===== config.mk =====
export PLATFORM = ihp-sg13g2
export DESIGN_NAME = ex_pipelined_shifter
export DESIGN_NICKNAME = d
export VERILOG_FILES = /design/src/rtl/ex_pipelined_shifter.sv
export SDC_FILE = /design/constraint.sdc
export NUM_CORES = 1
export LEC_CHECK = 0
export BUFFER_PORTS_ARGS = -buffer_cell sg13g2_buf_2
export CAP_MARGIN = 20
export CORE_ASPECT_RATIO = 0.75
export CORE_MARGIN = 22
export CORE_UTILIZATION = 40
export CTS_CLUSTER_DIAMETER = 50
export CTS_CLUSTER_SIZE = 8
export DETAILED_ROUTE_END_ITERATION = 6
export GPL_ROUTABILITY_DRIVEN = 0
export SLEW_MARGIN = 5
export SYNTH_ARGS = -nofsm -noshare
export SYNTH_HDL_FRONTEND = slang
export SYNTH_SLANG_ARGS = --single-unit

===== constraint.sdc =====
create_clock -name Clk -period 1.9 [get_ports Clk]
set_input_delay 0.57 -clock Clk [delete_from_list [all_inputs] [get_ports Clk]]
set_output_delay 0.57 -clock Clk [all_outputs]
set_load 0.005 [all_outputs]

===== src/rtl/ex_pipelined_shifter.sv =====
// Pipelined EX-stage barrel shifter (SLL/SRL/SRA) with PIPE_STAGES-cycle latency and valid/stall/flush control.
// Optional macro EX_SHIFTER_ROTATE_EN builds the rotate-right path for Op_In = 2'b11.
module ex_pipelined_shifter #(
    parameter int unsigned WIDTH       = 32,
    parameter int unsigned PIPE_STAGES = 2
) (
    input  logic                     Clk,
    input  logic                     Reset,
    input  logic                     Stall_EX,
    input  logic                     Flush_EX,
    input  logic                     Valid_In,
    input  logic [WIDTH-1:0]         Operand_In,
    input  logic [$clog2(WIDTH)-1:0] Shamt_In,
    input  logic [1:0]               Op_In,
    output logic [WIDTH-1:0]         Result_Out,
    output logic                     Bits_Lost_Out,
    output logic                     Valid_Out
);
    localparam int unsigned SHAMT_W = $clog2(WIDTH);

    localparam logic [1:0] OP_SLL  = 2'b00;
    localparam logic [1:0] OP_SRL  = 2'b01;
    localparam logic [1:0] OP_SRA  = 2'b10;
    localparam logic [1:0] OP_ROTR = 2'b11;

    // Barrel level l (shift by 2**l) is evaluated in stage stage_of(l).
    function automatic int stage_of(input int lvl);
        return (lvl * int'(PIPE_STAGES)) / int'(SHAMT_W);
    endfunction

    logic               in_valid [PIPE_STAGES];
    logic [WIDTH-1:0]   in_data  [PIPE_STAGES];
    logic [SHAMT_W-1:0] in_shamt [PIPE_STAGES];
    logic [1:0]         in_op    [PIPE_STAGES];
    logic               in_lost  [PIPE_STAGES];

    assign in_valid[0] = Valid_In;
    assign in_shamt[0] = Shamt_In;
    assign in_op[0]    = Op_In;
    assign in_lost[0]  = 1'b0;
`ifdef EX_SHIFTER_ROTATE_EN
    assign in_data[0]  = Operand_In;
`else
    // Without rotate support, op 11 produces zero regardless of the shift amount.
    assign in_data[0]  = (Op_In == OP_ROTR) ? '0 : Operand_In;
`endif

    for (genvar s = 0; s < PIPE_STAGES; s++) begin : g_stage
        logic [WIDTH-1:0] data_c;
        logic             lost_c;

        // Apply the barrel levels owned by this stage.
        always_comb begin
            data_c = in_data[s];
            lost_c = in_lost[s];
            for (int l = 0; l < int'(SHAMT_W); l++) begin
                if (stage_of(l) == s && in_shamt[s][l]) begin
                    case (in_op[s])
                        OP_SLL: begin
                            lost_c = lost_c | (|(data_c & ~({WIDTH{1'b1}} >> (1 << l))));
                            data_c = data_c << (1 << l);
                        end
                        OP_SRL: data_c = data_c >> (1 << l);
                        OP_SRA: data_c = WIDTH'($signed(data_c) >>> (1 << l));
`ifdef EX_SHIFTER_ROTATE_EN
                        OP_ROTR: data_c = (data_c >> (1 << l)) | (data_c << (WIDTH - (1 << l)));
`endif
                        default: ;
                    endcase
                end
            end
        end

        if (s < PIPE_STAGES - 1) begin : g_mid
            logic               valid_q;
            logic [WIDTH-1:0]   data_q;
            logic [SHAMT_W-1:0] shamt_q;
            logic [1:0]         op_q;
            logic               lost_q;

            always_ff @(posedge Clk) begin
                if (Reset) begin
                    valid_q <= 1'b0;
                    data_q  <= '0;
                    shamt_q <= '0;
                    op_q    <= '0;
                    lost_q  <= 1'b0;
                end else if (Flush_EX) begin
                    valid_q <= 1'b0;
                end else if (!Stall_EX) begin
                    valid_q <= in_valid[s];
                    if (in_valid[s]) begin
                        data_q  <= data_c;
                        shamt_q <= in_shamt[s];
                        op_q    <= in_op[s];
                        lost_q  <= lost_c;
                    end
                end
            end

            assign in_valid[s+1] = valid_q;
            assign in_data[s+1]  = data_q;
            assign in_shamt[s+1] = shamt_q;
            assign in_op[s+1]    = op_q;
            assign in_lost[s+1]  = lost_q;
        end else begin : g_out
            // Final stage doubles as the output register; holds the last result when idle.
            always_ff @(posedge Clk) begin
                if (Reset || Flush_EX) begin
                    Valid_Out     <= 1'b0;
                    Result_Out    <= '0;
                    Bits_Lost_Out <= 1'b0;
                end else if (!Stall_EX) begin
                    Valid_Out <= in_valid[s];
                    if (in_valid[s]) begin
                        Result_Out    <= data_c;
                        Bits_Lost_Out <= lost_c;
                    end
                end
            end
        end
    end

endmodule

==> run_results.csv, run 1 <==
group,metric,value,unit
status,failed_checks,"max-fanout violations",
die,die_h,212,um
worst_setup_path,crit_arrival,1.80,ns
clock_network,cts_root_buf,"buf_8",
grt,antenna_found_initial,0,
grt,busiest_layer,"Metal2",
sta,finalCritPeriodShare,85.9,%
synthesis,synth_xor_area_share,0.289,%
grt,grt_first_pass_wirelength,67300,um
routing,final_antenna_net_count,0,
synthesis,synth_cell_types,41,
worst_setup_path,critPathBufInv,1,
routing,via_per_inst,6.86,
sta,period_needed,1.63,ns
pwr,irDropWorstVdd,5.91,mV
clock_network,cts_tree,"done",
sta,worstMarginPinSlew,0.410,ns
synthesis,syn_inst,1214,
clock_network,clockBufferDepth,2,
worst_setup_path,critPathMaxStageDelay,0.28,ns
sta,fmax,0.613,GHz
routing,drc_errors,0,
clock_network,cts_made_buffers,17,
cells_and_area,layout-drive-gt1-share,12.2,%
die,tap_cells,0,
routing,wl_metal3,21300,um
sta,drv_fanout,1,
routing,first_iter_violations,860,
routing,wire_per_inst,30.0,um
pwr,p_leak,1310,nW
clock_network,clock_sinks,72,
hold_path,min_path_cells,2,
worst_setup_path,worstSetupEndpointType,"flip-flop",
routing,drt-metal2-wl,19300,um
grt,grtUsagemetal4,0.292,%
worst_setup_path,r2r_slack,0.27,ns
sta,maxSlewViolCount,0,
worst_setup_path,cp_data_required_time,2.07,ns
status,status,"finished, violations left",
hold_path,worstHoldStart,"Result_Out[11]",
worst_setup_path,cp-start-kind,"flip-flop",
grt,grt_use_total,10.0,%
grt,grt.metal3_usage,17.6,%
sta,fin_skew,0.0109,ns
clock_network,cts_resized,0,
synthesis,netlist_area,15100,um^2
sta,timing.max_slew.rel_slack,83.7,%
die,rows,44,
worst_setup_path,r2r-end,"Result_Out[31]",
die,die_x,268,um
worst_setup_path,cp_slowest_cell,"dfrbpq_1",
clock_network,cts_hold_buffers,0,
worst_setup_path,reg2reg_depth,7,
synthesis,synth_compound_area_share,30.6,%
synthesis,synthMuxAreaShare,5.93,%
clock_network,cts_htree_levels,4,
synthesis,synth_seq_area_share,23.4,%
pwr,p_per_area,284,nW/um^2
synthesis,synth.avg_cell_area,12.4,um^2
flow_run,cap_violations,0,
worst_setup_path,cp_max_fo,8,
die,coreArea,37300,um^2
grt,grt-ovfl-total,0,
worst_setup_path,cpLargestDelayFamily,"simple AND/OR/NAND/NOR gates",
place,io_buffers,77,
synthesis,synth-simple-area-share,27.2,%
clock_network,clkTransAtPathRegs,0.03,ns
routing,num_vias,9925,
die,initial_core_util,40.5,%
synthesis,ys_seq_elements,72,
sta,rsz0062_at_grt,"no",
synthesis,synth_comb_area_leader,"compound AO/OA/AOI/OAI gates",
cells_and_area,num-fill-cells,2392,
worst_setup_path,path_common_cell,"o21ai_1",
cells_and_area,fin_nets,1484,
grt,grt_pass1_vias,9854,
hold_path,hold_end,"Result_Out[11]",
die,top_level_ports,78,
place,hpwl,35600,um
grt,metal2_usage,22.5,%
hold_path,hold_class,"reg -> reg",
sta,finalSetupTns,0,ns
die,die_area,56900,um^2
synthesis,ys_warn_count,1,
sta,hold_viol_final,0,
routing,routed_wl,43400,um
routing,dr.pass1.iters,5,
worst_setup_path,r2r-start,"g_stage[0].g_mid.shamt_q[3]",
worst_setup_path,path_class,"reg -> reg",
grt,grt_start_max_net_pins,17,
worst_setup_path,path_cells,"buf_1 -> nand2b_1 -> nor2_1 -> a22oi_1 -> o21ai_1 -> o21ai_1 -> a21oi_1",
sta,finalSetupViolations,0,
clock_network,cts_setup_buffers,0,
cells_and_area,antennaDiodeCount,0,
routing,metal4WireLength,2590,um
cells_and_area,utilization,46.6,%
clock_network,clock_latency,0.30,ns
cells_and_area,syn2layout_area_growth,15.1,%
==> layer usage <==
metal	vias up	part of all wire, %
Metal3	492	49
Metal5	-	0.55
Metal1	4806	-
Metal4	26	6.0
Metal2	4601	44
==> cell usage after synthesis (all sizes together) <==
| library cell | number | share of area (%) |
|---|---|---|
| nor4 | 13 | 1.2 |
| and4 | 1 | 0.096 |
| nand3 | 78 | 4.7 |
| a221oi | 70 | 6.7 |
| a21oi | 116 | 7.1 |
| a22oi | 57 | 4.1 |
| and2 | 33 | 2.0 |
| nor2 | 65 | 3.3 |
| inv | 37 | 1.5 |
| dfrbpq | 72 | 23 |
| nand3b | 3 | 0.25 |
| mux4 | 3 | 0.76 |
| buf | 156 | 11 |
| or3 | 21 | 1.8 |
| mux2 | 43 | 5.2 |
| nor3 | 18 | 1.1 |
| nor2b | 35 | 2.2 |
| xnor2 | 1 | 0.096 |
| a21o | 31 | 2.6 |
| o21ai | 168 | 10 |
| or4 | 1 | 0.096 |
| and3 | 6 | 0.51 |
| xor2 | 2 | 0.19 |
| tiehi | 1 | 0.048 |
| or2 | 18 | 1.1 |
| nand2b | 60 | 3.7 |
| nand4 | 8 | 0.58 |
| nand2 | 97 | 4.7 |
==> report_power, final <==
| part | internal [mW] | switching [mW] |
|---|---|---|
| registers | 2.10 | 0.0545 |
| clock network | 1.27 | 0.545 |
| logic | 0.375 | 0.576 |
==> sequential cells by signal, summed over array words and instances, names as in the netlist <==
signal and count:
Bits_Lost_Out 1, Result_Out 32, Valid_Out 1, g_stage.g_mid.data_q 32, g_stage.g_mid.lost_q 1, g_stage.g_mid.op_q 2
g_stage.g_mid.shamt_q 2, g_stage.g_mid.valid_q 1
==> final cells by class <==
class	instances	area, um^2	area share [%]
Clock buffer	17	749	4.32
Clock inverter	8	43.5	0.251
Inverter	37	220	1.26
Multi-Input combinational cell	948	9670	55.7
Sequential cell	72	3530	20.3
Tie cell	72	523	3.01
Timing Repair Buffer	292	2630	15.1
==> cells in the final DEF, fill, tap and decap left out, types with 2 or more instances in the layout <==
| cell | netlist | routed |
|---|---|---|
| buf_4 | 16 | 4 |
| o21ai_1 | 168 | 168 |
| nor4_2 | 4 | 4 |
| dfrbpq_1 | 72 | 72 |
| a22oi_1 | 57 | 57 |
| nor2_1 | 57 | 57 |
| nand3_1 | 78 | 78 |
| or3_1 | 21 | 21 |
| a21oi_2 | 3 | 3 |
| tiehi | 1 | 72 |
| mux4_1 | 3 | 3 |
| buf_8 | 16 | 18 |
| nand2b_1 | 58 | 58 |
| nor2_2 | 8 | 8 |
| buf_2 | 44 | 112 |
| and3_1 | 5 | 5 |
| nand4_1 | 8 | 8 |
| xor2_1 | 2 | 2 |
| nand3b_1 | 3 | 3 |
| buf_16 | 2 | 16 |
| or2_1 | 18 | 18 |
| nand2b_2 | 2 | 2 |
| nor4_1 | 9 | 9 |
| nor2b_1 | 33 | 33 |
| and2_1 | 33 | 33 |
| nand2_1 | 94 | 94 |
| inv_4 | 3 | 3 |
| a21oi_1 | 113 | 113 |
| buf_1 | 78 | 159 |
| a221oi_1 | 70 | 70 |
| nand2_2 | 3 | 3 |
| inv_1 | 33 | 41 |
| mux2_1 | 43 | 43 |
| a21o_1 | 31 | 31 |
| nor2b_2 | 2 | 2 |
| nor3_1 | 18 | 18 |
==> cell families (layout without fill, tap and decap cells) <==
kind of cell,count (synthesis),count (layout)
AOI/OAI and AO/OA,442,442
xor gates and xnor gates,3,3
buffers and inverters,193,354
DFF,72,72
muxes,46,46
other,1,72
and+or+nand+nor,457,457
==> worst max-delay path by stage <==
stage | from | to | slack [ns] | cells past startpoint
4_1_cts | g_stage[0].g_mid.shamt_q[3] | Result_Out[27] | 0.34 | 7
6_report | g_stage[0].g_mid.shamt_q[3] | Result_Out[31] | 0.27 | 7
3_3_place_gp | Shamt_In[0] | g_stage[0].g_mid.data_q[3] | 0.08 | 9
2_1_floorplan | Shamt_In[0] | g_stage[0].g_mid.data_q[13] | 0.34 | 7
5_1_grt | g_stage[0].g_mid.shamt_q[3] | Result_Out[27] | 0.17 | 7
3_5_place_dp | Shamt_In[0] | g_stage[0].g_mid.data_q[3] | 0.02 | 9
==> worst min-delay path, stage by stage (launching register included) <==
cell and delay [ns]:
dfrbpq_1 0.18, nand3_1 0.04, o21ai_1 0.04
==> through the flow <==
| stage | setup slack, ns | total power [mW] | cells | hold slack, ns | area [um^2] |
|---|---|---|---|---|---|
| CTS | 0.338 | 4.93 | 1446 | 0.295 | 17400 |
| finish | 0.267 | 4.93 | 1446 | 0.291 | 17400 |
| global route | 0.166 | 5.11 | 1446 | 0.313 | 17400 |
| global placement | 0.0833 | 3.09 | 1421 | 0.281 | 16600 |
| detailed placement | 0.0196 | 3.10 | 1421 | 0.286 | 16600 |
| floorplan | 0.342 | 2.81 | 1285 | 0.274 | 15600 |
Note: power is estimated with default switching activity, not from simulation.
==> run 2: changes to the inputs <==
==> constraint.sdc (replaced) <==
create_clock -name Clk -period 1.9 [get_ports Clk]
set_input_delay 0.38 -clock Clk [delete_from_list [all_inputs] [get_ports Clk]]
set_output_delay 0.38 -clock Clk [all_outputs]
set_load 0.005 [all_outputs]
==> run_results.csv, run 2 (synthesized netlist as in run 1, its figures left out) <==
group,metric,value,unit
clock_network,clock_sinks,72,
routing,dr.pass1.iters,5,
cells_and_area,antennaDiodeCount,0,
cells_and_area,mostFrequentLayoutCell,"o21ai_1",
flow_run,cap_violations,0,
place,io_buffers,77,
grt,grtUsagemetal4,0.261,%
die,tap_cells,0,
status,failed_checks,"max-fanout violations",
worst_setup_path,cp_data_required_time,2.06,ns
sta,finalSetupViolations,0,
worst_setup_path,worstSetupEndpointType,"flip-flop",
die,die_x,268,um
pwr,irDropWorstVdd,3.08,mV
hold_path,hold_class,"in -> reg",
routing,wire_per_inst,30.1,um
clock_network,cts_made_buffers,17,
sta,period_needed,1.69,ns
grt,busiest_layer,"Metal2",
worst_setup_path,path_class,"reg -> reg",
grt,antenna_found_initial,0,
pwr,p_leak,1330,nW
worst_setup_path,crit_arrival,1.86,ns
routing,via_per_inst,6.86,
grt,grt-ovfl-total,0,
worst_setup_path,cp-start-kind,"flip-flop",
hold_path,hold_end,"g_stage[0].g_mid.shamt_q[4]",
die,top_level_ports,78,
sta,fin_skew,0.00655,ns
cells_and_area,top_regs,"Result_Out: 32 flops, g_stage.g_mid.data_q: 32 flops",
clock_network,cts_tree,"done",
worst_setup_path,r2r-start,"g_stage[0].g_mid.op_q[1]",
sta,worstMarginPinSlew,0.392,ns
cells_and_area,fin_nets,1467,
sta,timing.max_slew.rel_slack,84.4,%
cells_and_area,layout.cells.most_common_list,"o21ai_1, buf_1, a21oi_1, buf_2, nand2_1",
clock_network,cts_resized,0,
die,rows,44,
cells_and_area,layout-drive-gt1-share,11.2,%
worst_setup_path,reg2reg_depth,8,
die,initial_core_util,40.5,%
hold_path,worstHoldStart,"Shamt_In[4]",
place,dp_slack,0.184,ns
routing,drc_errors,0,
worst_setup_path,r2r_slack,0.21,ns
grt,grt_use_total,9.90,%
die,die_area,56900,um^2
sta,fmax,0.590,GHz
clock_network,clkTransAtPathRegs,0.03,ns
grt,grt.metal3_usage,17.4,%
sta,whs,0.259,ns
sta,rsz0062_at_grt,"no",
clock_network,cts_setup_buffers,0,
routing,num_vias,9797,
pwr,p_per_area,287,nW/um^2
sta,finalSetupTns,0,ns
clock_network,clockBufferDepth,2,
status,status,"finished, violations left",
place,hpwl,35400,um
sta,finalWorstSetupSlack,0.205,ns
die,die_h,212,um
clock_network,cts_root_buf,"buf_8",
die,coreArea,37300,um^2
grt,grt_pass1_vias,9787,
routing,final_antenna_net_count,0,
sta,drv_fanout,1,
worst_setup_path,cp_max_fo,8,
grt,metal2_usage,22.5,%
hold_path,min_path_cells,3,
worst_setup_path,r2r-end,"Result_Out[6]",
clock_network,cts_hold_buffers,0,
sta,finalCritPeriodShare,89.2,%
clock_network,clock_latency,0.30,ns
clock_network,cts_htree_levels,4,
routing,first_iter_violations,764,
grt,grt_start_max_net_pins,17,
cells_and_area,syn2layout_area_growth,13.0,%
grt,grt_first_pass_wirelength,66400,um
sta,hold_viol_final,0,
routing,routed_wl,43100,um
sta,maxSlewViolCount,0,
-- run 2: worst max path at each step --
stage / start / endpoint / slack (ns) / cells past startpoint
global route: g_stage[0].g_mid.op_q[1] / Result_Out[6] / 0.09 / 8
floorplan: Shamt_In[0] / g_stage[0].g_mid.data_q[13] / 0.53 / 7
CTS: g_stage[0].g_mid.op_q[1] / Result_Out[6] / 0.27 / 8
detailed placement: Op_In[1] / g_stage[0].g_mid.data_q[10] / 0.18 / 8
global placement: Op_In[1] / g_stage[0].g_mid.data_q[10] / 0.19 / 8
finish: g_stage[0].g_mid.op_q[1] / Result_Out[6] / 0.21 / 8
-- run 2: final cells by class --
class / instances / area (um^2)
Clock buffer: 17 / 749
Inverter: 37 / 220
Clock inverter: 8 / 43.5
Timing Repair Buffer: 275 / 2320
Fill cell: 2378 / 20200
Tie cell: 72 / 523
Multi-Input combinational cell: 948 / 9670
Sequential cell: 72 / 3530
-- run 2: per-layer routing --
metal | wire [um] | vias to the layer above
Metal3 | 21300 | 478
Metal1 | - | 4769
Metal4 | 2420 | 13
Metal5 | 147 | -
Metal2 | 19200 | 4537
-- run 2: stage by stage --
step	total power [mW]	std cells	utilization, %	cell area (um^2)
finish	4.89	1429	45.7	17100
global route	5.06	1429	45.7	17100
CTS	4.89	1429	45.7	17100
detailed placement	3.06	1404	43.6	16300
global placement	3.05	1404	43.6	16300
floorplan	2.81	1285	-	15600
-- run 2: power breakdown --
part	total, mW	internal [mW]	switching [mW]
Sequential	2.16	2.10	0.0536
Combinational	0.920	0.348	0.571
Clock	1.81	1.27	0.537
-- run 2: critical path, cell delays in order, from the launching register on --
cell and delay, ns:
dfrbpq_1 0.25, buf_2 0.17, nor2b_1 0.33, a22oi_1 0.14, o21ai_1 0.22, buf_1 0.16
nor2b_1 0.12, o21ai_1 0.08, a21oi_1 0.09
==> run 3: changes to the inputs <==
--- a/config.mk
+++ b/config.mk
@@ -14,6 +14,7 @@
 export CTS_CLUSTER_SIZE = 8
 export DETAILED_ROUTE_END_ITERATION = 6
 export GPL_ROUTABILITY_DRIVEN = 0
+export MAX_ROUTING_LAYER = Metal4
 export SLEW_MARGIN = 5
 export SYNTH_ARGS = -nofsm -noshare
 export SYNTH_HDL_FRONTEND = slang
==> run_results.csv, run 3 (synthesized netlist as in run 1, its figures left out) <==
group,metric,value,unit
sta,maxSlewViolCount,0,
sta,hold_viol_final,0,
routing,final_antenna_net_count,0,
grt,grt_first_pass_wirelength,66400,um
worst_setup_path,worstSetupEndpointType,"flip-flop",
sta,finalSetupViolations,0,
cells_and_area,syn2layout_area_growth,13.0,%
worst_setup_path,r2r_slack,0.21,ns
grt,antenna_found_initial,0,
cells_and_area,fin_nets,1467,
die,top_level_ports,78,
worst_setup_path,path_cells,"buf_2 -> nor2b_1 -> a22oi_1 -> o21ai_1 -> buf_1 -> nor2b_1 -> o21ai_1 -> a21oi_1",
grt,grt_use_total,13.7,%
cells_and_area,mostFrequentLayoutCell,"o21ai_1",
cells_and_area,top_regs,"Result_Out: 32 flops, g_stage.g_mid.data_q: 32 flops",
sta,worstMarginPinSlew,0.382,ns
routing,via_per_inst,6.85,
sta,fmax,0.591,GHz
worst_setup_path,r2r-end,"Result_Out[6]",
worst_setup_path,critPathMaxStageDelay,0.32,ns
sta,whs,0.259,ns
pwr,total_power,4.89,mW
cells_and_area,antennaDiodeCount,0,
clock_network,clkTransAtPathRegs,0.03,ns
die,coreArea,37300,um^2
cells_and_area,utilization,45.7,%
routing,dr.pass1.iters,5,
worst_setup_path,cp-start-kind,"flip-flop",
die,rows,44,
clock_network,cts_root_buf,"buf_8",
worst_setup_path,cp_slowest_cell,"nor2b_1",
clock_network,cts_resized,0,
status,failed_checks,"max-fanout violations",
cells_and_area,layout-drive-gt1-share,11.2,%
sta,drv_fanout,1,
sta,period_needed,1.69,ns
worst_setup_path,reg2reg_depth,8,
routing,num_vias,9793,
die,initial_core_util,40.5,%
clock_network,cts_htree_levels,4,
routing,first_iter_violations,817,
pwr,p_per_area,287,nW/um^2
grt,grt_start_max_net_pins,17,
die,die_x,268,um
worst_setup_path,startpoint,"g_stage[0].g_mid.op_q[1]",
place,dp_slack,0.184,ns
routing,wire_per_inst,30.2,um
sta,finalSetupTns,0,ns
worst_setup_path,cpLargestDelayFamily,"compound AO/OA/AOI/OAI gates",
sta,finalWorstSetupSlack,0.207,ns
worst_setup_path,cp_data_required_time,2.06,ns
clock_network,clock_latency,0.30,ns
die,die_area,56900,um^2
clock_network,cts_setup_buffers,0,
worst_setup_path,crit_arrival,1.86,ns
cells_and_area,layout.cells.most_common_list,"o21ai_1, buf_1, a21oi_1, buf_2, nand2_1",
sta,rsz0062_at_grt,"no",
grt,grt_pass1_vias,9861,
sta,finalCritPeriodShare,89.1,%
hold_path,worstHoldStart,"Shamt_In[4]",
hold_path,hold_end,"g_stage[0].g_mid.shamt_q[4]",
sta,timing.max_slew.rel_slack,84.7,%
hold_path,hold_class,"in -> reg",
sta,fin_skew,0.00524,ns
grt,grt-ovfl-total,0,
worst_setup_path,cp_max_fo,8,
worst_setup_path,r2r-start,"g_stage[0].g_mid.op_q[1]",
hold_path,min_path_cells,3,
routing,routed_wl,43200,um
worst_setup_path,path_class,"reg -> reg",
clock_network,cts_tree,"done",
flow_run,cap_violations,0,
clock_network,cts_made_buffers,17,
worst_setup_path,critPathBufInv,2,
clock_network,cts_hold_buffers,0,
pwr,p_leak,1330,nW
clock_network,clock_sinks,72,
die,die_h,212,um
pwr,irDropWorstVdd,3.07,mV
clock_network,clockBufferDepth,2,
die,tap_cells,0,
routing,drc_errors,0,
place,io_buffers,77,
status,status,"finished, violations left",
place,hpwl,35400,um
## run 3: worst max-delay path by stage
stage / end / slack [ns] / cells after the start
5_1_grt: Result_Out[6] / 0.09 / 8
3_5_place_dp: g_stage[0].g_mid.data_q[10] / 0.18 / 8
6_report: Result_Out[6] / 0.21 / 8
4_1_cts: Result_Out[6] / 0.27 / 8
3_3_place_gp: g_stage[0].g_mid.data_q[10] / 0.19 / 8
2_1_floorplan: g_stage[0].g_mid.data_q[13] / 0.53 / 7
## run 3: cell type report
cell class                      instances  area, um^2
Inverter                               37         220
Timing Repair Buffer                  275        2320
Clock inverter                          8        43.5
Fill cell                            2378       20200
Tie cell                               72         523
Clock buffer                           17         749
Multi-Input combinational cell        948        9670
Sequential cell                        72        3530
## run 3: per-layer routing
metal,up-vias,track usage [%],wire length (um)
Metal5,-,-,0
Metal3,473,17.5,21600
Metal2,4549,22.4,19200
Metal1,4771,-,-
Metal4,0,0.238,2400
## run 3: per-stage QoR
step | cells | instance area, um^2
after floorplan | 1285 | 15600
final | 1429 | 17100
after global routing | 1429 | 17100
after detailed placement | 1404 | 16300
after global placement | 1404 | 16300
after CTS | 1429 | 17100
## run 3: worst register-to-register path: stages, from the launching register on
cell	delay [ns]
dfrbpq_1	0.25
buf_2	0.17
nor2b_1	0.33
a22oi_1	0.14
o21ai_1	0.22
buf_1	0.16
nor2b_1	0.12
o21ai_1	0.08
a21oi_1	0.09
## run 3: power breakdown
part	internal, mW	switching, mW	total, mW
sequential	2.10	0.0539	2.16
combinational	0.348	0.571	0.919
clock	1.27	0.538	1.81
